**src/rtl/serial_divider_pkg.sv**
```systemverilog
// Shared arithmetic definitions for the serial multiply/divide pair.
package serial_divider_pkg;

    typedef enum logic [1:0] {StIdle, StRun, StFix} div_state_e;

    localparam int unsigned MaxWidth = 64;

    function automatic int unsigned div_cnt_w(input int unsigned width);
        return $clog2(width + 1);
    endfunction

    // Two's-complement negate when neg is set; callers zero-extend and truncate to their width.
    function automatic logic [MaxWidth-1:0] cond_negate(input logic [MaxWidth-1:0] v,
                                                        input logic neg);
        return neg ? (~v + MaxWidth'(1)) : v;
    endfunction

endpackage

```
**src/rtl/serial_div_step.sv**
```systemverilog
// One restoring-division slice: shift in a dividend bit, trial-subtract the divisor.
module serial_div_step #(
    parameter int unsigned WIDTH = 32
) (
    input  logic [WIDTH-1:0] rem_in,
    input  logic             dvd_bit,
    input  logic [WIDTH-1:0] divisor,
    output logic [WIDTH-1:0] rem_out,
    output logic             q_bit
);

    logic [WIDTH:0] shifted;
    logic [WIDTH:0] trial;

    always_comb begin
        shifted = {rem_in, dvd_bit};
        trial   = shifted - {1'b0, divisor};
        q_bit   = ~trial[WIDTH];
        rem_out = q_bit ? trial[WIDTH-1:0] : shifted[WIDTH-1:0];
    end

endmodule

```
**src/rtl/serial_divider.sv**
```systemverilog
// Sequential signed divider, one quotient bit per clock, with start/done handshake.
module serial_divider
    import serial_divider_pkg::*;
#(
    parameter int unsigned WIDTH = 32
) (
    input  logic             clk,
    input  logic             rst,
    input  logic             start,
    input  logic [WIDTH-1:0] DD,
    input  logic [WIDTH-1:0] DS,
    output logic [WIDTH-1:0] Q,
    output logic [WIDTH-1:0] R,
    output logic             busy,
    output logic             done,
    output logic             dbz
);

    localparam int unsigned CntW = div_cnt_w(WIDTH);

    div_state_e       state_q, state_d;
    logic [CntW-1:0]  cnt_q, cnt_d;
    logic [WIDTH-1:0] rem_q, rem_d;
    logic [WIDTH-1:0] dvd_q, dvd_d;
    logic [WIDTH-1:0] ds_q, ds_d;
    logic             neg_q_q, neg_q_d;
    logic             neg_r_q, neg_r_d;
    logic             zero_q, zero_d;
    logic [WIDTH-1:0] quot_q, quot_d;
    logic [WIDTH-1:0] remo_q, remo_d;
    logic             busy_q, busy_d;
    logic             done_q, done_d;
    logic             dbz_q, dbz_d;

    logic [WIDTH-1:0] step_rem;
    logic             step_bit;

    serial_div_step #(
        .WIDTH (WIDTH)
    ) u_step (
        .rem_in  (rem_q),
        .dvd_bit (dvd_q[WIDTH-1]),
        .divisor (ds_q),
        .rem_out (step_rem),
        .q_bit   (step_bit)
    );

    always_comb begin
        state_d = state_q;
        cnt_d   = cnt_q;
        rem_d   = rem_q;
        dvd_d   = dvd_q;
        ds_d    = ds_q;
        neg_q_d = neg_q_q;
        neg_r_d = neg_r_q;
        zero_d  = zero_q;
        quot_d  = quot_q;
        remo_d  = remo_q;
        busy_d  = busy_q;
        done_d  = 1'b0;
        dbz_d   = dbz_q;
        unique case (state_q)
            StIdle: begin
                if (start) begin
                    dvd_d   = WIDTH'(cond_negate(MaxWidth'(DD), DD[WIDTH-1]));
                    ds_d    = WIDTH'(cond_negate(MaxWidth'(DS), DS[WIDTH-1]));
                    neg_q_d = DD[WIDTH-1] ^ DS[WIDTH-1];
                    neg_r_d = DD[WIDTH-1];
                    zero_d  = (DS == '0);
                    rem_d   = '0;
                    cnt_d   = '0;
                    busy_d  = 1'b1;
                    state_d = StRun;
                end
            end
            StRun: begin
                // The dividend register doubles as the quotient accumulator.
                dvd_d = {dvd_q[WIDTH-2:0], step_bit};
                rem_d = step_rem;
                cnt_d = cnt_q + CntW'(1);
                if (cnt_q == CntW'(WIDTH - 1)) begin
                    state_d = StFix;
                end
            end
            StFix: begin
                quot_d  = zero_q ? '1 : WIDTH'(cond_negate(MaxWidth'(dvd_q), neg_q_q));
                remo_d  = WIDTH'(cond_negate(MaxWidth'(rem_q), neg_r_q));
                dbz_d   = zero_q;
                done_d  = 1'b1;
                busy_d  = 1'b0;
                state_d = StIdle;
            end
            default: state_d = StIdle;
        endcase
    end

    always_ff @(posedge clk or negedge rst) begin
        if (!rst) begin
            state_q <= StIdle;
            cnt_q   <= '0;
            rem_q   <= '0;
            dvd_q   <= '0;
            ds_q    <= '0;
            neg_q_q <= 1'b0;
            neg_r_q <= 1'b0;
            zero_q  <= 1'b0;
            quot_q  <= '0;
            remo_q  <= '0;
            busy_q  <= 1'b0;
            done_q  <= 1'b0;
            dbz_q   <= 1'b0;
        end else begin
            state_q <= state_d;
            cnt_q   <= cnt_d;
            rem_q   <= rem_d;
            dvd_q   <= dvd_d;
            ds_q    <= ds_d;
            neg_q_q <= neg_q_d;
            neg_r_q <= neg_r_d;
            zero_q  <= zero_d;
            quot_q  <= quot_d;
            remo_q  <= remo_d;
            busy_q  <= busy_d;
            done_q  <= done_d;
            dbz_q   <= dbz_d;
        end
    end

    assign Q    = quot_q;
    assign R    = remo_q;
    assign busy = busy_q;
    assign done = done_q;
    assign dbz  = dbz_q;

endmodule

```
**config.mk**
```make
export PLATFORM = ihp-sg13g2
export DESIGN_NAME = serial_divider
export DESIGN_NICKNAME = d
export VERILOG_FILES = /design/src/rtl/serial_divider_pkg.sv /design/src/rtl/serial_div_step.sv /design/src/rtl/serial_divider.sv
export SDC_FILE = /design/constraint.sdc
export NUM_CORES = 1
export LEC_CHECK = 0
export BUFFER_PORTS_ARGS = -buffer_cell sg13g2_buf_2
export CELL_PAD_IN_SITES_DETAIL_PLACEMENT = 1
export CELL_PAD_IN_SITES_GLOBAL_PLACEMENT = 2
export CORE_MARGIN = 20
export CORE_UTILIZATION = 39
export CTS_CLUSTER_SIZE = 5
export DETAILED_ROUTE_END_ITERATION = 8
export GPL_TIMING_DRIVEN = 0
export PLACE_DENSITY_LB_ADDON = 0.1
export SETUP_SLACK_MARGIN = 0.4
export SLEW_MARGIN = 20
export SYNTH_ARGS = -nofsm -noshare
export SYNTH_HDL_FRONTEND = slang
export SYNTH_SLANG_ARGS = --single-unit
```
**constraint.sdc**
```tcl
create_clock -name clk -period 2.79 [get_ports clk]
set_clock_uncertainty 0.15 [all_clocks]
set_input_delay 0.1395 -clock clk [delete_from_list [all_inputs] [get_ports clk]]
set_output_delay 0.1395 -clock clk [all_outputs]
set_load 0.02 [all_outputs]
```
**ihp-sg13g2_excerpts/config.mk**
```make
# Excerpt of ihp-sg13g2/config.mk
# The design's config.mk overrides what is set with ?=.
export DONT_USE_CELLS += \
sg13g2_lgcp_1 \
sg13g2_sighold \
sg13g2_slgcp_1 \
sg13g2_dfrbp_2
export IO_PLACER_V ?= Metal2
export IO_PLACER_H ?= Metal3
export CORE_MARGIN ?= 17.5
export PLACE_DENSITY ?= 0.65
export MIN_ROUTING_LAYER    ?= Metal2
export MAX_ROUTING_LAYER    ?= Metal5
```
**ihp-sg13g2_excerpts/tech.lef**
```lef
# Excerpt of ihp-sg13g2/lef/sg13g2_tech.lef
LAYER Metal2
  TYPE ROUTING ;
  DIRECTION VERTICAL ;
  PITCH 0.48 ;
  WIDTH 0.20 ;
END Metal2
LAYER Metal3
  TYPE ROUTING ;
  DIRECTION HORIZONTAL ;
  PITCH 0.42 ;
  WIDTH 0.20 ;
END Metal3
LAYER Metal4
  TYPE ROUTING ;
  DIRECTION VERTICAL ;
  PITCH 0.48 ;
  WIDTH 0.20 ;
END Metal4
LAYER Metal5
  TYPE ROUTING ;
  DIRECTION HORIZONTAL ;
  PITCH 0.42 ;
  WIDTH 0.20 ;
END Metal5
# Excerpt of ihp-sg13g2/lef/sg13g2_stdcell.lef
SITE CoreSite
  CLASS CORE ;
  SIZE 0.48 BY 3.78 ;
END CoreSite
```
**ihp-sg13g2_excerpts/setRC.tcl**
```tcl
# Excerpt of ihp-sg13g2/setRC.tcl
# Resistance in kohm and capacitance in pF, per um of wire. Final timing uses extracted values instead.
set_layer_rc -layer Metal2 -resistance 2.53519E-03 -capacitance 1.69121E-04
set_layer_rc -layer Metal3 -resistance 1.54329E-03 -capacitance 1.82832E-04
set_layer_rc -layer Metal4 -resistance 6.31424E-04 -capacitance 1.66454E-04
set_layer_rc -layer Metal5 -resistance 6.84051E-04 -capacitance 8.57431E-05
set_wire_rc -signal -resistance 2.07259E-03 -capacitance 1.73072E-04
set_wire_rc -clock -resistance 2.48603E-03 -capacitance 1.44812E-04
```
**ihp-sg13g2_excerpts/cells.lib**
```liberty
/* Parts of the Liberty data used for synthesis and timing (excerpt, values as in the source).
   Cells: for some kinds of gate, the type with the most instances after synthesis of the first run.
   It also covers part of the worst setup path after layout of the first run. Some of that path's
   arcs have their delay table, with only the index points near the path's slews and loads. Where
   several tables fit an arc's edges, the slowest sets its delay; tables that set no delay on this
   path are left out. Other cells, attributes and tables are omitted. */
/* ihp-sg13g2/lib/sg13g2_stdcell_typ_1p20V_25C.lib */
library (sg13g2_stdcell_typ_1p20V_25C) {
  delay_model : table_lookup;
  capacitive_load_unit (1,pf);
  leakage_power_unit : "1pW";
  time_unit : "1ns";
  voltage_unit : "1V";
  input_threshold_pct_fall : 50;
  input_threshold_pct_rise : 50;
  nom_temperature : 25;
  nom_voltage : 1.2;
  output_threshold_pct_fall : 50;
  output_threshold_pct_rise : 50;
  slew_lower_threshold_pct_fall : 20;
  slew_lower_threshold_pct_rise : 20;
  slew_upper_threshold_pct_fall : 80;
  slew_upper_threshold_pct_rise : 80;
  operating_conditions (sg13g2_stdcell_typ_1p20V_25C) {
    process : 1;
    temperature : 25;
    voltage : 1.2;
  }
  lu_table_template (TIMING_DELAY_7x7ds1) {
    variable_1 : input_net_transition;
    variable_2 : total_output_net_capacitance;
  }
  cell (sg13g2_a22oi_1) {
    area : 10.8486;
    pin (Y) {
      direction : "output";
      function : "!((A1*A2)+(B1*B2))";
      max_capacitance : 0.3;
      timing () {
        related_pin : "A2";
        timing_sense : negative_unate;
        timing_type : combinational;
        when : "(A1 * B1)";
        cell_fall (TIMING_DELAY_7x7ds1) {
          index_1 ("0.174, 0.3294, 0.6408");
          index_2 ("0.001, 0.0234");
          values ( \
            "0.0991092, 0.213344", \
            "0.128457, 0.267354", \
            "0.169431, 0.35269" \
          );
        }
      }
    }
    pin (A1) {
      direction : "input";
      capacitance : 0.00310361;
    }
    pin (A2) {
      direction : "input";
      capacitance : 0.00309569;
    }
    pin (B1) {
      direction : "input";
      capacitance : 0.00303787;
    }
    pin (B2) {
      direction : "input";
      capacitance : 0.00301539;
    }
  }
  cell (sg13g2_and2_1) {
    area : 9.072;
    pin (X) {
      direction : "output";
      function : "(A*B)";
      max_capacitance : 0.3;
      timing () {
        related_pin : "A";
        timing_sense : positive_unate;
        timing_type : combinational;
        cell_fall (TIMING_DELAY_7x7ds1) {
          index_1 ("0.0186, 0.0966, 0.174");
          index_2 ("0.001, 0.0234");
          values ( \
            "0.0563805, 0.112298", \
            "0.0899375, 0.147249", \
            "0.110853, 0.169767" \
          );
        }
      }
    }
    pin (A) {
      direction : "input";
      capacitance : 0.00254256;
    }
    pin (B) {
      direction : "input";
      capacitance : 0.00253612;
    }
  }
  cell (sg13g2_buf_1) {
    area : 7.2576;
    cell_leakage_power : 110.317;
    pin (X) {
      direction : "output";
      function : "A";
      max_capacitance : 0.3;
    }
    pin (A) {
      direction : "input";
      capacitance : 0.00226339;
    }
  }
  cell (sg13g2_buf_2) {
    area : 9.072;
    pin (X) {
      direction : "output";
      function : "A";
      max_capacitance : 0.6;
      timing () {
        related_pin : "A";
        timing_sense : positive_unate;
        timing_type : combinational;
        cell_rise (TIMING_DELAY_7x7ds1) {
          index_1 ("0.0186, 0.0966");
          index_2 ("0.001, 0.0468, 0.078");
          values ( \
            "0.0560683, 0.126202, 0.169967", \
            "0.0935084, 0.164723, 0.20844" \
          );
        }
      }
    }
    pin (A) {
      direction : "input";
      capacitance : 0.00261926;
    }
  }
  cell (sg13g2_dfrbpq_1) {
    area : 48.9888;
    cell_leakage_power : 510.516;
    pin (Q) {
      direction : "output";
      function : "IQ";
      max_capacitance : 0.3;
      timing () {
        related_pin : "CLK";
        timing_sense : non_unate;
        timing_type : rising_edge;
        cell_rise (TIMING_DELAY_7x7ds1) {
          index_1 ("0.0186, 0.0966, 0.174");
          index_2 ("0.001, 0.0234, 0.039");
          values ( \
            "0.156312, 0.221556, 0.264872", \
            "0.193883, 0.259702, 0.303134", \
            "0.219552, 0.28525, 0.328671" \
          );
        }
      }
    }
    pin (CLK) {
      direction : "input";
      capacitance : 0.00276968;
    }
    pin (D) {
      direction : "input";
      capacitance : 0.00141962;
    }
    pin (RESET_B) {
      direction : "input";
      capacitance : 0.00508666;
    }
    ff (IQ,IQN) {
      clear : "RESET_B'";
      clocked_on : "CLK";
      next_state : "D";
    }
  }
  cell (sg13g2_inv_1) {
    area : 5.4432;
    cell_leakage_power : 63.0032;
    pin (Y) {
      direction : "output";
      function : "!(A)";
      max_capacitance : 0.3;
    }
    pin (A) {
      direction : "input";
      capacitance : 0.00286745;
    }
  }
  cell (sg13g2_nand2_1) {
    area : 7.2576;
    cell_leakage_power : 81.2456;
    pin (Y) {
      direction : "output";
      function : "!(A*B)";
      max_capacitance : 0.3;
    }
    pin (A) {
      direction : "input";
      capacitance : 0.00288593;
    }
    pin (B) {
      direction : "input";
      capacitance : 0.00297812;
    }
  }
  cell (sg13g2_nand3b_1) {
    area : 12.7008;
    pin (Y) {
      direction : "output";
      function : "!(!A_N*B*C)";
      max_capacitance : 0.3;
      timing () {
        related_pin : "A_N";
        timing_sense : positive_unate;
        timing_type : combinational;
        cell_rise (TIMING_DELAY_7x7ds1) {
          index_1 ("0.0966, 0.174, 0.3294");
          index_2 ("0.001, 0.0234");
          values ( \
            "0.088347, 0.153572", \
            "0.109583, 0.17525", \
            "0.139806, 0.207043" \
          );
        }
      }
    }
    pin (A_N) {
      direction : "input";
      capacitance : 0.00222256;
    }
    pin (B) {
      direction : "input";
      capacitance : 0.00297309;
    }
    pin (C) {
      direction : "input";
      capacitance : 0.00298984;
    }
  }
  cell (sg13g2_o21ai_1) {
    area : 9.072;
    cell_leakage_power : 126.64;
    pin (Y) {
      direction : "output";
      function : "!((A1+A2)*B1)";
      max_capacitance : 0.3;
      timing () {
        related_pin : "B1";
        timing_sense : negative_unate;
        timing_type : combinational;
        when : "(!A1 * A2)";
        cell_rise (TIMING_DELAY_7x7ds1) {
          index_1 ("0.0186, 0.0966, 0.174");
          index_2 ("0.001, 0.0234");
          values ( \
            "0.0262113, 0.103863", \
            "0.049992, 0.147256", \
            "0.0625123, 0.18345" \
          );
        }
      }
    }
    pin (A1) {
      direction : "input";
      capacitance : 0.00337155;
    }
    pin (A2) {
      direction : "input";
      capacitance : 0.0033406;
    }
    pin (B1) {
      direction : "input";
      capacitance : 0.00320963;
    }
  }
  cell (sg13g2_xnor2_1) {
    area : 14.5152;
    pin (Y) {
      direction : "output";
      function : "!(A^B)";
      max_capacitance : 0.3;
      timing () {
        related_pin : "B";
        timing_sense : non_unate;
        timing_type : combinational;
        cell_rise (TIMING_DELAY_7x7ds1) {
          index_1 ("0.0186, 0.0966");
          index_2 ("0.001, 0.0234, 0.039");
          values ( \
            "0.04714, 0.18021, 0.270233", \
            "0.0754391, 0.216223, 0.306536" \
          );
        }
      }
    }
    pin (A) {
      direction : "input";
      capacitance : 0.00562179;
    }
    pin (B) {
      direction : "input";
      capacitance : 0.00508831;
    }
  }
}
```
Word level (Yosys, flattened, before mapping)
Cells that the tools add are included.
Operators by class
  $add $sub $neg: 6
  multiply operators: 0
  divide/modulo/power cells: 0
  $lt $le $gt $ge: 0
  equal/unequal tests: 5
  shift operators: 0
  muxes and demuxes: 18
  bitwise gates (word level): 6
  reductions and logical operators: 8
Operators with widths (number)
  32-bit 2-to-1 mux: 8
  32-bit by 1-bit adder with 32-bit output (second input constant): 4
  32-bit inverter: 4
  32-bit case mux with 2 select lines: 2
  33-bit by 32-bit subtractor with 33-bit output: 1
  32-bit logical NOT: 1
  6-bit case mux with 2 select lines: 1
  2-bit AND reduction: 4
  6-bit by 1-bit adder with 6-bit output (second input constant): 1
  6-bit by 5-bit equality test with 1-bit output (second input constant): 1
  6-bit 2-to-1 mux: 1
  2-bit 2-to-1 mux: 2
  2-bit inequality test (second input constant): 2
  2-bit case mux with 2 select lines: 1
  2-bit nonzero test: 2
  2-bit by 1-bit equality test with 1-bit output (second input constant): 1
  2-bit equality test (second input constant): 1
  2-bit logical NOT: 1
  1-bit 2-to-1 mux: 2
  1-bit case mux with 2 select lines: 1
  1-bit inverter: 1
  1-bit XOR: 1
Storage, ports and cells
  flip-flop bits (word level): 174
  latch bits: 0
  memory bits (writable): 0
  memory bits (read-only): 0
  bits of input ports: 67
  output and inout bits: 67
  memories kept: 0

Depth between registers and ports, before layout
Gate-level depths: netlist of the first run.
  depth after elaboration: 5
  gate-level depth with buffers: 16
  depth with buffers taken out: 12

By module
Synthesis of the first run repeated with hierarchy kept, for this count alone.
Unflattened totals
  cells, all modules: 2047
  area, all modules: 26981.0 um^2
By module, submodules not included
  serial_divider: times used 1, cells each 1198, area an instance 18464.7 um^2, seq. area each 8524.1 um^2
  serial_div_step: times used 1, cells each 849, area an instance 8516.2 um^2, seq. area each 0.0 um^2

Least setup slack after synthesis of the first run
OpenSTA, ideal clock, no wires.
  path kind: register to register
  start: reg dvd_q[3]
  end: reg quot_q[31] (netlist: Q[31])
  data arrival time: 2111 ps
  data required time: 2510 ps
  path slack: 399 ps
  cell stages (with the launch flop): 15
  clock period less this slack: 2391 ps
  cell sequence: dfrbpq_1 -> nor4_2 -> nand4_1 -> nor4_2 -> and4_1 -> buf_8 -> nand4_1 -> nor4_2 -> nand3b_1 -> or3_1 -> buf_4 -> nor4_2 -> a21oi_2 -> xnor2_1 -> a22oi_1
Between the ends
  cells in the longest elaborated chain, start to end: 4
Ends and longest elaborated chain
  start: declaration: RTL line serial_divider.sv:24  | logic [WIDTH-1:0] dvd_q, dvd_d;
  start signal: assignment: RTL line serial_divider.sv:116  | dvd_q <= dvd_d;
  32-bit inverter: RTL line serial_divider_pkg.sv:15  | return neg ? (~v + MaxWidth'(1)) : v;
  32-bit by 1-bit adder with 32-bit output: RTL line serial_divider_pkg.sv:15
  32-bit 2-to-1 mux: RTL line serial_divider_pkg.sv:15
  32-bit 2-to-1 mux: RTL line serial_divider.sv:86  | quot_d = zero_q ? '1 : WIDTH'(cond_negate(MaxWidth'(dvd_q), neg_q_q));
  end signal: assignment: RTL line serial_divider.sv:121  | quot_q <= quot_d;
  end: declaration: RTL line serial_divider.sv:29  | logic [WIDTH-1:0] quot_q, quot_d;
Every way passes these cells.
A chain may end at the register's enable or synchronous reset.

Final worst setup path of the first run
  start: reg rem_q[9]
  end: reg rem_q[31]
Between the ends
  cells in the longest elaborated chain, start to end: 3
Ends and longest elaborated chain
  start: declaration: RTL line serial_divider.sv:23  | logic [WIDTH-1:0] rem_q, rem_d;
  start signal: assignment: RTL line serial_divider.sv:115  | rem_q <= rem_d;
  33-bit by 32-bit subtractor with 33-bit output: RTL line serial_div_step.sv:17  | trial = shifted - {1'b0, divisor};
  32-bit 2-to-1 mux: RTL line serial_div_step.sv:19  | rem_out = q_bit ? trial[WIDTH-1:0] : shifted[WIDTH-1:0];
  32-bit case mux with 2 select lines: RTL line serial_divider.sv:62  | unique case (state_q)
Every way passes these cells.

The excerpt's cells in the synthesized netlist of the first run
Cells by type
  nand2_1: number 176, area of all instances 1277.3 um^2
  dfrbpq_1: number 174, area of all instances 8524.1 um^2
  o21ai_1: number 148, area of all instances 1342.7 um^2
  buf_1: number 116, area of all instances 841.9 um^2
  inv_1: number 98, area of all instances 533.4 um^2
  xnor2_1: number 90, area of all instances 1306.4 um^2
  a22oi_1: number 63, area of all instances 683.5 um^2
  and2_1: number 17, area of all instances 154.2 um^2
  nand3b_1: number 10, area of all instances 127.0 um^2
  buf_2: number 8, area of all instances 72.6 um^2
  types not in the excerpt (24): number 548, area of all instances 6096.4 um^2
  total: number 1448, area of all instances 20959.4 um^2

Slew, load and delay along the final worst setup path of the first run
Extracted parasitics: loads include the wires, and delays are computed at the effective capacitance, not at the whole load.
Start of the path
  path kind: register to register
  launch clock arrival: 0.3748 ns
Arc by arc
  dfrbpq_1: timing arc CLK to Q, transitions rise to rise, input wire delay 0.0000 ns, input slew 0.0285 ns, load capacitance 0.0039 pF, cell delay 0.1694 ns, output arrival 0.5442 ns
  buf_2: timing arc A to X, transitions rise to rise, input wire delay 0.0000 ns, input slew 0.0274 ns, load capacitance 0.0130 pF, cell delay 0.0786 ns, output arrival 0.6228 ns
  buf_8: timing arc A to X, transitions rise to rise, input wire delay 0.0001 ns, input slew 0.0372 ns, load capacitance 0.0343 pF, cell delay 0.0777 ns, output arrival 0.7006 ns
  buf_1: timing arc A to X, transitions rise to rise, input wire delay 0.0010 ns, input slew 0.0303 ns, load capacitance 0.0109 pF, cell delay 0.0836 ns, output arrival 0.7853 ns
  nor2b_1: timing arc B_N to Y, transitions rise to rise, input wire delay 0.0000 ns, input slew 0.0528 ns, load capacitance 0.0213 pF, cell delay 0.2056 ns, output arrival 0.9909 ns
  a22oi_1: timing arc A2 to Y, transitions rise to fall, input wire delay 0.0002 ns, input slew 0.1917 ns, load capacitance 0.0036 pF, cell delay 0.1158 ns, output arrival 1.1070 ns
  and2_1: timing arc A to X, transitions fall to fall, input wire delay 0.0000 ns, input slew 0.0776 ns, load capacitance 0.0040 pF, cell delay 0.0893 ns, output arrival 1.1963 ns
  nand4_1: timing arc A to Y, transitions fall to rise, input wire delay 0.0000 ns, input slew 0.0245 ns, load capacitance 0.0033 pF, cell delay 0.0359 ns, output arrival 1.2322 ns
  buf_2: timing arc A to X, transitions rise to rise, input wire delay 0.0000 ns, input slew 0.0632 ns, load capacitance 0.0180 pF, cell delay 0.1036 ns, output arrival 1.3358 ns
  a221oi_1: timing arc B2 to Y, transitions rise to fall, input wire delay 0.0005 ns, input slew 0.0480 ns, load capacitance 0.0044 pF, cell delay 0.0761 ns, output arrival 1.4124 ns
  buf_2: timing arc A to X, transitions fall to fall, input wire delay 0.0000 ns, input slew 0.0851 ns, load capacitance 0.0163 pF, cell delay 0.1128 ns, output arrival 1.5253 ns
  a22oi_1: timing arc A1 to Y, transitions fall to rise, input wire delay 0.0003 ns, input slew 0.0385 ns, load capacitance 0.0158 pF, cell delay 0.1486 ns, output arrival 1.6742 ns
  nand3b_1: timing arc A_N to Y, transitions rise to rise, input wire delay 0.0002 ns, input slew 0.1650 ns, load capacitance 0.0043 pF, cell delay 0.1169 ns, output arrival 1.7913 ns
  nand4_1: timing arc C to Y, transitions rise to fall, input wire delay 0.0000 ns, input slew 0.0610 ns, load capacitance 0.0113 pF, cell delay 0.1760 ns, output arrival 1.9674 ns
  buf_1: timing arc A to X, transitions fall to fall, input wire delay 0.0002 ns, input slew 0.1564 ns, load capacitance 0.0043 pF, cell delay 0.1093 ns, output arrival 2.0768 ns
  buf_1: timing arc A to X, transitions fall to fall, input wire delay 0.0000 ns, input slew 0.0280 ns, load capacitance 0.0038 pF, cell delay 0.0635 ns, output arrival 2.1403 ns
  buf_1: timing arc A to X, transitions fall to fall, input wire delay 0.0000 ns, input slew 0.0220 ns, load capacitance 0.0036 pF, cell delay 0.0606 ns, output arrival 2.2010 ns
  buf_1: timing arc A to X, transitions fall to fall, input wire delay 0.0000 ns, input slew 0.0215 ns, load capacitance 0.0070 pF, cell delay 0.0686 ns, output arrival 2.2696 ns
  buf_1: timing arc A to X, transitions fall to fall, input wire delay 0.0001 ns, input slew 0.0307 ns, load capacitance 0.0053 pF, cell delay 0.0684 ns, output arrival 2.3381 ns
  buf_1: timing arc A to X, transitions fall to fall, input wire delay 0.0000 ns, input slew 0.0262 ns, load capacitance 0.0049 pF, cell delay 0.0655 ns, output arrival 2.4036 ns
  buf_2: timing arc A to X, transitions fall to fall, input wire delay 0.0000 ns, input slew 0.0250 ns, load capacitance 0.0097 pF, cell delay 0.0757 ns, output arrival 2.4793 ns
  xnor2_1: timing arc B to Y, transitions fall to rise, input wire delay 0.0002 ns, input slew 0.0276 ns, load capacitance 0.0176 pF, cell delay 0.1493 ns, output arrival 2.6287 ns
  a21oi_2: timing arc A2 to Y, transitions rise to fall, input wire delay 0.0004 ns, input slew 0.1708 ns, load capacitance 0.0055 pF, cell delay 0.0978 ns, output arrival 2.7269 ns
  nand2b_1: timing arc A_N to Y, transitions fall to fall, input wire delay 0.0001 ns, input slew 0.0628 ns, load capacitance 0.0040 pF, cell delay 0.0939 ns, output arrival 2.8209 ns
  o21ai_1: timing arc B1 to Y, transitions fall to rise, input wire delay 0.0000 ns, input slew 0.0519 ns, load capacitance 0.0029 pF, cell delay 0.0436 ns, output arrival 2.8645 ns
End of the path
  data arrival time: 2.8646 ns
  data required time: 2.8882 ns
  path slack: 0.0237 ns

==> results of run 1 <==
## layout by cell type (no fill, tap or decap), types with 3 or more instances in the layout
cell,synthesis,layout
nor4_1,8,6
nand2b_1,38,37
nand2_2,0,10
a21oi_1,53,46
xnor2_1,90,90
buf_8,6,71
a22oi_1,63,63
buf_2,8,164
buf_1,116,302
nand2_1,176,166
and4_1,4,4
nor3_2,3,8
and2_1,17,17
nand3b_1,10,10
mux2_1,6,6
buf_4,4,9
nor3_1,23,18
or2_1,16,16
a221oi_1,17,17
o21ai_1,148,148
nor4_2,8,10
or3_1,13,13
nand4_1,39,39
xor2_1,67,67
nor2_1,53,49
or4_1,38,38
nor2b_1,38,36
dlygate4sd3_1,0,79
inv_1,98,112
dfrbpq_2,0,3
nor2_2,0,4
a21o_1,24,24
nand3_1,82,82
and3_1,4,4
buf_16,0,32
a21oi_2,1,8
dfrbpq_1,174,171
## what timing repair did
| action | 4_1_cts | 5_1_grt |
|---|---|---|
| hold buffers | 79 | 0 |
| hold endpoints to repair | 63 | 0 |
| setup endpoints to repair | 59 | 75 |
| setup buffers | 110 | 32 |
| gates resized for setup | 88 | 89 |
| pin swaps | 77 | 53 |
## cell families (layout without fill, tap and decap cells)
logic type,Yosys count,count (layout),share of synthesized area
simple gates,572,572,0.254
xor+xnor,157,157,0.109
compound gates,306,306,0.147
flops,174,174,0.407
mux,6,6,0.00519
buf+inv,233,770,0.0789
## power by group through the flow
stage                     clock [mW]  sequential (mW)  combinational [mW]
after floorplan                    0             4.92                4.22
after global placement             0             5.05                5.59
after detailed placement           0             5.04                5.98
after CTS                       2.65             5.02                7.51
after global routing            2.77             5.08                8.56
final                           2.64             5.03                7.88
## per-layer routing
metal | wire [um] | track usage | vias up | share of wire
Metal5 | 0 | 0 | - | 0
Metal4 | 1830 | 0.00398 | 0 | 0.028
Metal3 | 31100 | 0.199 | 193 | 0.48
Metal2 | 32500 | 0.262 | 5705 | 0.50
Metal1 | - | - | 6158 | -
## metrics by stage
stage	utilization	setup TNS (ns)	power, mW	hold slack, ns
2_1_floorplan	-	0	9.14	0.0865
3_3_place_gp	0.422	-15.95	10.6	0.117
3_5_place_dp	0.439	-20.29	11.0	0.125
4_1_cts	0.522	0	15.2	0.000745
5_1_grt	0.540	-3.64	16.4	0.0198
6_report	0.540	0	15.5	0.0226
## layout make-up
type / instances / area, um^2
Buffer: 134 / 1400
Clock buffer: 49 / 1500
Clock inverter: 14 / 76.2
Fill cell: 3596 / 24200
Inverter: 99 / 541
Multi-Input combinational cell: 1041 / 10900
Sequential cell: 174 / 8530
Timing Repair Buffer: 474 / 5320
## worst max-delay path by stage
stage / to / depth (start not counted)
2_1_floorplan: Q[31]$_DFFE_PN0P_ / 14
3_3_place_gp: rem_q[28]$_DFFE_PN0P_ / 15
3_5_place_dp: rem_q[28]$_DFFE_PN0P_ / 17
4_1_cts: rem_q[7]$_DFFE_PN0P_ / 18
5_1_grt: rem_q[31]$_DFFE_PN0P_ / 22
6_report: rem_q[31]$_DFFE_PN0P_ / 24
## sequential cells by signal, indices dropped and copies added, names as in the netlist
signal / count
cnt_q: 6
busy: 1
dbz: 1
dvd_q: 32
Q: 32
R: 32
neg_r_q: 1
ds_q: 32
done: 1
rem_q: 32
zero_q: 1
neg_q_q: 1
state_q: 2
## critical path: cells and delay by family, from the launching register on
family | cells | cell delay, ns
buffers and inverters | 12 | 0.97
AND/OR/NAND/NOR | 6 | 0.73
AO/OA/AOI/OAI | 5 | 0.49
flip-flops | 1 | 0.17
XOR/XNOR | 1 | 0.15
==> impl_metrics.toml, run 1 <==
[setup_path]
path_max_fanout = 5
crit_path_start = "rem_q[9]$_DFFE_PN0P_"
cp_cell_sequence = "buf_2, buf_8, buf_1, nor2b_1, a22oi_1, and2_1, nand4_1, buf_2, a221oi_1, buf_2, a22oi_1, nand3b_1, nand4_1, buf_1, buf_1, buf_1, buf_1, buf_1, buf_1, buf_2, xnor2_1, a21oi_2, nand2b_1, o21ai_1"
critPathArrivalTime_ns = 2.86
startpoint_type = "flop"
worstReg2RegStart = "rem_q[9]$_DFFE_PN0P_"
critPathKind = "reg -> reg"
slowest_delay_ns = 0.21
end_kind = "flop"
r2r-end = "rem_q[31]$_DFFE_PN0P_"
rr_worst_depth = 24
required_ns = 2.89
r2r_slack_ns = 0.02
crit_path_frequent_cell = "buf_1"
critPathSlowestCell = "nor2b_1"

[pwr]
power_density_nw_per_um2 = 549
pwr-share-clk = 0.170
power_switching_share = 0.337
ir_worst_vdd_v = 0.0249
p_int_mw = 10.3
pwr-share-comb = 0.507
p_sw_mw = 5.23
p_seq_frac = 0.323
p_leak_nw = 1530

[timing]
timing.slew.headroom = 0.807
tightest_slew_ns = 0.483
fmax_mhz = 361
hold_violations = 0
fin_crit_sh = 0.992
rsz0062_at_grt = "true"
worst_slack_ns = 0.0237
min_period_ns = 2.77
drv_fanout = 1
setup_viol = 0
drv_slew = 0

[die]
io_pins = 134
dieArea_um2 = 73900
initial_core_util = 0.399
die_width_um = 272
rows = 60
core_um2 = 52500
n_tap_cell = 0
die_h_um = 272

[route]
wirelength_um = 65500
dr.pass1.iters = 4
drt_iter0_drc = 529
num_vias = 12056
via_per_inst = 6.07
drtAntennaViolNets = 0
drc_errors = 0
wl_per_cell_um = 33.0

[grt]
grt_pass1_wl_um = 96300
grt_start_max_net_pins = 17
grt_pass1_vias = 12976
global_route.overflow_total = 0
track_usage = 0.115
antenna_found_initial = 0

[yosys]
yosysWarningCount = 1
syn-cell-area_um2 = 21000
avgSynthCellArea_um2 = 14.5
yosysTopAreaCell = "dfrbpq_1"
synth.most_common_cell = "nand2_1"
ys_seq_elements = 174
synth_common_cells = "nand2_1 (176), dfrbpq_1 (174), o21ai_1 (148), buf_1 (116), inv_1 (98)"
syn-num-nets = 1515
ys_seq_area_frac = 0.407
ys_types = 34
yosys.area.top_type_share = 0.407
yosys-top-cells-area = "dfrbpq_1 (41%), o21ai_1 (6.4%), xnor2_1 (6.2%)"
synth_cells = 1448
yosys_most_used_dff = "dfrbpq_1"

[cells_and_area]
n_antenna_cell = 0
final_cell_area_um2 = 28300
nets = 2040
fin_cells = 1985
area_delta_synth_final_pct = 35.1
drive_above_1_share = 0.164

[cts]
numCtsBuffers = 49
cts_tree = "done"
cts_max_level = 5
clk_pin_slew_worst_paths_ns = 0.03
insertion_delay_ns = 0.38
clockBufferDepth = 3
cts_sinks = 174
root_buffer = "buf_8"

[worst_hold_path]
hp-class = "in -> reg"
hold_start = "DS[4]"
min_to = "ds_q[5]$_DFFE_PN0P_"
min_path_cells = 6

[run_status]
status = "complete, but fails checks"
violations = "fanout limit"

[placement]
place_inst = 1701
dpl_cell_area_um2 = 23000
io_buffers = 131
post-place-ws_ns = -0.662
gp_congestion = 0.502
dpl.hpwl_um = 49200

[job]
max_cap_violations = 0
Power figures use the tool's default switching activity.
==> run 2, diff against run 1 <==
--- a/config.mk
+++ b/config.mk
@@ -5,11 +5,12 @@
 export SDC_FILE = /design/constraint.sdc
 export NUM_CORES = 1
 export LEC_CHECK = 0
+export ABC_AREA = 1
 export BUFFER_PORTS_ARGS = -buffer_cell sg13g2_buf_2
 export CELL_PAD_IN_SITES_DETAIL_PLACEMENT = 1
 export CELL_PAD_IN_SITES_GLOBAL_PLACEMENT = 2
 export CORE_MARGIN = 20
-export CORE_UTILIZATION = 39
+export CORE_UTILIZATION = 38
 export CTS_CLUSTER_SIZE = 5
 export DETAILED_ROUTE_END_ITERATION = 8
 export GPL_TIMING_DRIVEN = 0
==> run 2 against run 1 <==
Compared with the run above: the flow finishes with violations (fanout limit, setup timing); maximum frequency is 18% lower; sequential share of layout area up 1.3 points; hold slack improved by 0.011 ns; worst setup slack worse by 0.60 ns; cell count down 1.0%; first-iteration DRC count shrank 9.5%; synthesized cell count fell by 1.9%; power down 1.7%; non-clock buffer count shrank 56; flip-flop and latch count did not move; largest power group unchanged; highest routed layer is now Metal5.
==> impl_metrics.toml, run 2 <==
[timing]
drv_fanout = 1
rsz0062_at_grt = "true"
timing.slew.headroom = 0.857
worst_slack_ns = -0.578
min_period_ns = 3.37
tightest_slew_ns = 0.359
drv_slew = 0
hold_violations = 0
fmax_mhz = 297
setup_viol = 54
fin_crit_sh = 1.21

[cts]
numCtsBuffers = 49
root_buffer = "buf_8"
insertion_delay_ns = 0.38
cts_max_level = 5
clk_pin_slew_worst_paths_ns = 0.03
cts_tree = "done"
cts_sinks = 174
clockBufferDepth = 3

[setup_path]
r2r_slack_ns = -0.58
crit_path_start = "rem_q[0]$_DFFE_PN0P_"
slowest_delay_ns = 0.19
path_max_fanout = 5
critPathKind = "reg -> reg"
worstReg2RegStart = "rem_q[0]$_DFFE_PN0P_"
startpoint_type = "flop"
critPathArrivalTime_ns = 3.47
critPathSlowestCell = "dfrbpq_1"
crit_path_frequent_cell = "buf_1"
end_kind = "flop"
required_ns = 2.89

[run_status]
status = "complete, but fails checks"
violations = "fanout limit, setup timing"

[yosys]
yosysTopAreaCell = "dfrbpq_1"
synth_cells = 1421
ys_types = 31
synth_common_cells = "nand2_1 (181), dfrbpq_1 (174), nor2_1 (165), a21oi_1 (140), inv_1 (132)"
syn-num-nets = 1488
syn-cell-area_um2 = 20200
yosys_most_used_dff = "dfrbpq_1"
ys_seq_area_frac = 0.421
avgSynthCellArea_um2 = 14.2
ys_seq_elements = 174
yosys.area.top_type_share = 0.421
yosysWarningCount = 1
yosys-top-cells-area = "dfrbpq_1 (42%), xnor2_1 (8.2%), nand2_1 (6.5%)"
synth.most_common_cell = "nand2_1"

[placement]
gp_congestion = 0.486
post-place-ws_ns = -0.652
dpl_cell_area_um2 = 22200
place_inst = 1644
io_buffers = 132
dpl.hpwl_um = 42000

[route]
wirelength_um = 57600
drc_errors = 0
num_vias = 11151
drtAntennaViolNets = 0
routed-wl-metal3_um = 25800
dr_wl_metal4_um = 1320
wl_per_cell_um = 29.3
drt-metal2-wl_um = 30500
drt_iter0_drc = 479
dr.pass1.iters = 5
via_per_inst = 5.67

[grt]
global_route.overflow_total = 0
grt_pass1_vias = 11235
track_usage = 0.0968
antenna_found_initial = 0
grt_pass1_wl_um = 81400
grt_start_max_net_pins = 17

[cells_and_area]
final_cell_area_um2 = 27100
nets = 2020
num-fill-cells = 3669
fin_cells = 1965
drive_above_1_share = 0.234
layout_commonest_cell = "buf_1"
mostFrequentLayoutCells = "buf_1 (285), dfrbpq_1 (171), nor2_1 (151), inv_1 (134), buf_2 (132)"
area_delta_synth_final_pct = 34.2
n_antenna_cell = 0

[pwr]
total_power_mw = 15.3
p_leak_nw = 1570
ir_worst_vdd_v = 0.0121
power_density_nw_per_um2 = 563

[worst_hold_path]
hp-class = "in -> reg"
hold_start = "DS[3]"

[die]
initial_core_util = 0.387
core_um2 = 52300
die_h_um = 271
io_pins = 134
dieArea_um2 = 73300
die_width_um = 271
n_tap_cell = 0
rows = 60

[job]
max_cap_violations = 0
## run 2: changes by cell type in the layout (fill, tap and decap cells not counted), moves of 33 or more
cell	change
a21oi_1	+85
inv_2	+44
nand2_1	-44
nand2_2	+81
nand4_1	-33
nor2_1	+102
nor2_2	+36
or4_1	-38
xor2_1	-35
## run 2: repair_timing
| action | 4_1_cts | 5_1_grt |
|---|---|---|
| pin swaps | 33 | 76 |
| hold endpoints to repair | 66 | 0 |
| gates resized for setup | 38 | 79 |
| hold buffers | 86 | 0 |
| setup endpoints to repair | 73 | 94 |
| setup buffers | 5 | 169 |
## run 2: where the power goes
part	total [mW]	internal, mW	switching (mW)
clock network	2.62	1.72	0.896
logic	7.37	3.36	4.01
registers	5.30	4.83	0.466
total	15.3	9.91	5.37
## run 2: stage by stage
stage,hold slack (ns),TNS [ns],util
floorplan,0.0865,0,-
global placement,0.119,-22.97,0.413
detailed placement,0.130,-26.24,0.426
CTS,0.00460,-16.58,0.489
global route,0.0117,-32.41,0.519
finish,0.0331,-17.19,0.519
## run 2: worst paths after layout
kind / end / cells after the start
max in group asynchronous: R[21]$_DFFE_PN0P_ / 6
hold reg to reg: cnt_q[3]$_DFFE_PN0P_ / 1
min in group asynchronous: ds_q[31]$_DFFE_PN0P_ / 3
hold / removal: ds_q[4]$_DFFE_PN0P_ / 6
setup reg to reg: rem_q[16]$_DFFE_PN0P_ / 40
setup / recovery: rem_q[16]$_DFFE_PN0P_ / 40
## run 2: layout make-up
type,count,area (um^2),share of cell area
clock buffer,49,1500,0.0554
timing repair buffer,481,4920,0.181
sequential,174,8530,0.314
clock inverter,14,76.2,0.00281
multi-input combinational,1007,10000,0.370
inverter,169,1050,0.0385
buffer,71,1030,0.0378
## run 2: kinds of logic (layout without fill, tap and decap cells)
kind of cell | count (synthesis) | after routing | synth area share
AO/OA/AOI/OAI | 309 | 309 | 0.144
buffers and inverters | 240 | 784 | 0.0997
flip-flops | 174 | 174 | 0.421
XOR/XNOR | 146 | 146 | 0.105
AND/OR/NAND/NOR | 552 | 552 | 0.230
## run 2: per-layer routing
layer   share of wire  vias to the layer above  GRT usage
Metal1              -                     5793          -
Metal3           0.45                      153      0.163
Metal5        0.00057                        -          0
Metal2           0.53                     5200      0.229
Metal4          0.023                        5   0.000946
## run 2: worst max-delay path: cells and delay by family (launching register included)
kind	cells	cell delay (ns)
xor gates and xnor gates	1	0.11
buffers and inverters	20	1.49
and+or+nand+nor	17	1.10
AOI/OAI and AO/OA	2	0.21
DFF	1	0.19
==> run 3, diff against run 2 <==
--- a/config.mk
+++ b/config.mk
@@ -19,4 +19,5 @@
 export SLEW_MARGIN = 20
 export SYNTH_ARGS = -nofsm -noshare
 export SYNTH_HDL_FRONTEND = slang
+export SYNTH_HIERARCHICAL = 1
 export SYNTH_SLANG_ARGS = --single-unit
==> run 3 against run 2 <==
Compared with the run above: the flow still finishes with violations (fanout limit, setup timing); synthesized cell count rose by 5.2%; critical path depth increased by 9; flip-flop and latch count is the same; highest routed layer unchanged; via count is 13% higher.
==> impl_metrics.toml, run 3 <==
[route]
drtAntennaViolNets = 0
drc_errors = 0
via_per_inst = 5.80
num_vias = 12589
dr.pass1.iters = 5
wl_per_cell_um = 29.0
drt_iter0_drc = 670
wirelength_um = 63000

[cts]
root_buffer = "buf_8"
cts_tree = "done"
clk_pin_slew_worst_paths_ns = 0.03
clockBufferDepth = 3
cts_sinks = 174
numCtsBuffers = 49
cts_max_level = 5
insertion_delay_ns = 0.38

[grt]
grt_start_max_net_pins = 17
antenna_found_initial = 0
track_usage = 0.106
grt_pass1_wl_um = 89300
global_route.overflow_total = 0
grt_pass1_vias = 12227

[yosys]
synth.most_common_cell = "nand2_1"
ys_types = 33
yosysWarningCount = 4
synth_common_cells = "nand2_1 (230), inv_1 (217), dfrbpq_1 (174), nor2_1 (145), o21ai_1 (145)"
ys_seq_area_frac = 0.421
yosys_most_used_dff = "dfrbpq_1"
yosys.area.top_type_share = 0.421
synth_cells = 1495
syn-num-nets = 1562
yosysTopAreaCell = "dfrbpq_1"
yosys-top-cells-area = "dfrbpq_1 (42%), nand2_1 (8.3%), xnor2_1 (7.9%)"
ys_seq_elements = 174
syn-cell-area_um2 = 20200
avgSynthCellArea_um2 = 13.5

[placement]
io_buffers = 131
gp_congestion = 0.501
dpl_cell_area_um2 = 22100
dpl.hpwl_um = 42900
place_inst = 1718

[cells_and_area]
drive_above_1_share = 0.164
fin_cells = 2171
final_cell_area_um2 = 28100
multi_input_area_um2 = 9880
mostFrequentLayoutCells = "buf_1 (393), inv_1 (222), nand2_1 (194), buf_2 (171), dfrbpq_1 (167)"
area_delta_synth_final_pct = 38.7
layout_commonest_cell = "buf_1"
regArea_um2 = 8540
finish.utilization = 0.537
num-fill-cells = 3752
nets = 2226
n_antenna_cell = 0

[die]
n_tap_cell = 0
rows = 60
initial_core_util = 0.387
dieArea_um2 = 73300
die_h_um = 271
io_pins = 134
core_um2 = 52300
die_width_um = 271

[timing]
setup_tns_ns = -33.13
min_period_ns = 4.45
hold_violations = 0
timing.slew.headroom = 0.845
fin_crit_sh = 1.60
setup_viol = 33
drv_slew = 0
tightest_slew_ns = 0.388
rsz0062_at_grt = "true"
drv_fanout = 1
fmax_mhz = 225
worst_slack_ns = -1.66

[setup_path]
required_ns = 2.88
rr_worst_depth = 49
crit_path_frequent_cell = "buf_1"
critPathSlowestCell = "dfrbpq_2"
critPathArrivalTime_ns = 4.54
worstReg2RegStart = "rem_q[1]$_DFFE_PN0P_"
r2r_slack_ns = -1.66
critPathKind = "reg -> reg"
slowest_delay_ns = 0.21
end_kind = "flop"
path_max_fanout = 3
r2r-end = "rem_q[11]$_DFFE_PN0P_"
startpoint_type = "flop"

[pwr]
ir_worst_vdd_v = 0.0180
p_leak_nw = 1480
power_density_nw_per_um2 = 600

[run_status]
status = "complete, but fails checks"
violations = "fanout limit, setup timing"

[worst_hold_path]
min_path_cells = 7
min_to = "dvd_q[7]$_DFFE_PN0P_"
hp-class = "in -> reg"
hold_start = "DD[6]"

[job]
max_cap_violations = 0
[run 3: changes by cell type after synthesis, moves of 18 or more]
cell	before	now
buf_1	37	56
nand2_2	32	12
inv_2	36	3
nand2_1	181	230
nor2_1	165	145
nand3_1	58	93
buf_8	29	2
inv_1	132	217
a21o_1	0	18
o21ai_1	122	145
[run 3: kinds of logic (layout without fill, tap and decap cells)]
logic type | count (synthesis) | after routing | synth area share
flops | 174 | 174 | 0.421
xor+xnor | 128 | 128 | 0.0919
mux | 1 | 1 | 0.000987
buf+inv | 288 | 964 | 0.0994
compound gates | 345 | 345 | 0.162
simple gates | 559 | 559 | 0.224
[run 3: what timing repair did]
item	CTS	global route
hold endpoints to repair	66	0
setup buffers	197	109
hold buffers	85	0
endpoints found under the setup margin	58	78
resized for setup	48	99
pin swaps	21	47
[run 3: layer usage]
metal | up-vias | track usage | wire [um]
Metal1 | 6297 | - | -
Metal2 | 5931 | 0.279 | 34800
Metal3 | 357 | 0.156 | 25500
Metal4 | 4 | 0.00231 | 2730
Metal5 | - | 0 | 10
[run 3: how the worst max path moves through the flow]
stage | to | startpoint | cells after the start | slack [ns]
after global routing | rem_q[11]$_DFFE_PN0P_ | rem_q[1]$_DFFE_PN0P_ | 49 | -1.89
after floorplan | rem_q[22]$_DFFE_PN0P_ | dvd_q[31]$_DFFE_PN0P_ | 40 | -0.06
after global placement | rem_q[22]$_DFFE_PN0P_ | dvd_q[31]$_DFFE_PN0P_ | 40 | -0.63
final | rem_q[11]$_DFFE_PN0P_ | rem_q[1]$_DFFE_PN0P_ | 49 | -1.66
after CTS | rem_q[22]$_DFFE_PN0P_ | dvd_q[31]$_DFFE_PN0P_ | 41 | -0.73
after detailed placement | rem_q[10]$_DFFE_PN0P_ | dvd_q[31]$_DFFE_PN0P_ | 42 | -1.46
[run 3: metrics by stage]
stage	power [mW]	worst slack, ns	hold slack [ns]
global placement	11.1	-0.631	0.122
finish	16.8	-1.66	0.0415
CTS	15.5	-0.730	0.0117
global route	17.8	-1.89	0.0249
floorplan	9.61	-0.0575	0.0865
detailed placement	11.4	-1.46	0.125
[run 3: critical path: cells and delay by family (launching register included)]
| family | cells | cell delay, ns |
|---|---|---|
| AO/OA/AOI/OAI | 3 | 0.23 |
| AND/OR/NAND/NOR | 11 | 1.05 |
| buffers and inverters | 35 | 2.68 |
| flip-flops | 1 | 0.21 |
[run 3: area by class of cell]
cell class / count / share of cell area
Multi-Input combinational cell: 1033 / 0.352
Sequential cell: 174 / 0.304
Timing Repair Buffer: 613 / 0.215
Clock buffer: 49 / 0.0536
Inverter: 222 / 0.0444
Buffer: 66 / 0.0280
Clock inverter: 14 / 0.00272
[run 3: power by group]
part / switching [mW] / internal (mW)
Sequential: 0.584 / 4.92
Clock: 0.932 / 1.72
Combinational: 4.53 / 4.16
Total: 6.05 / 10.8
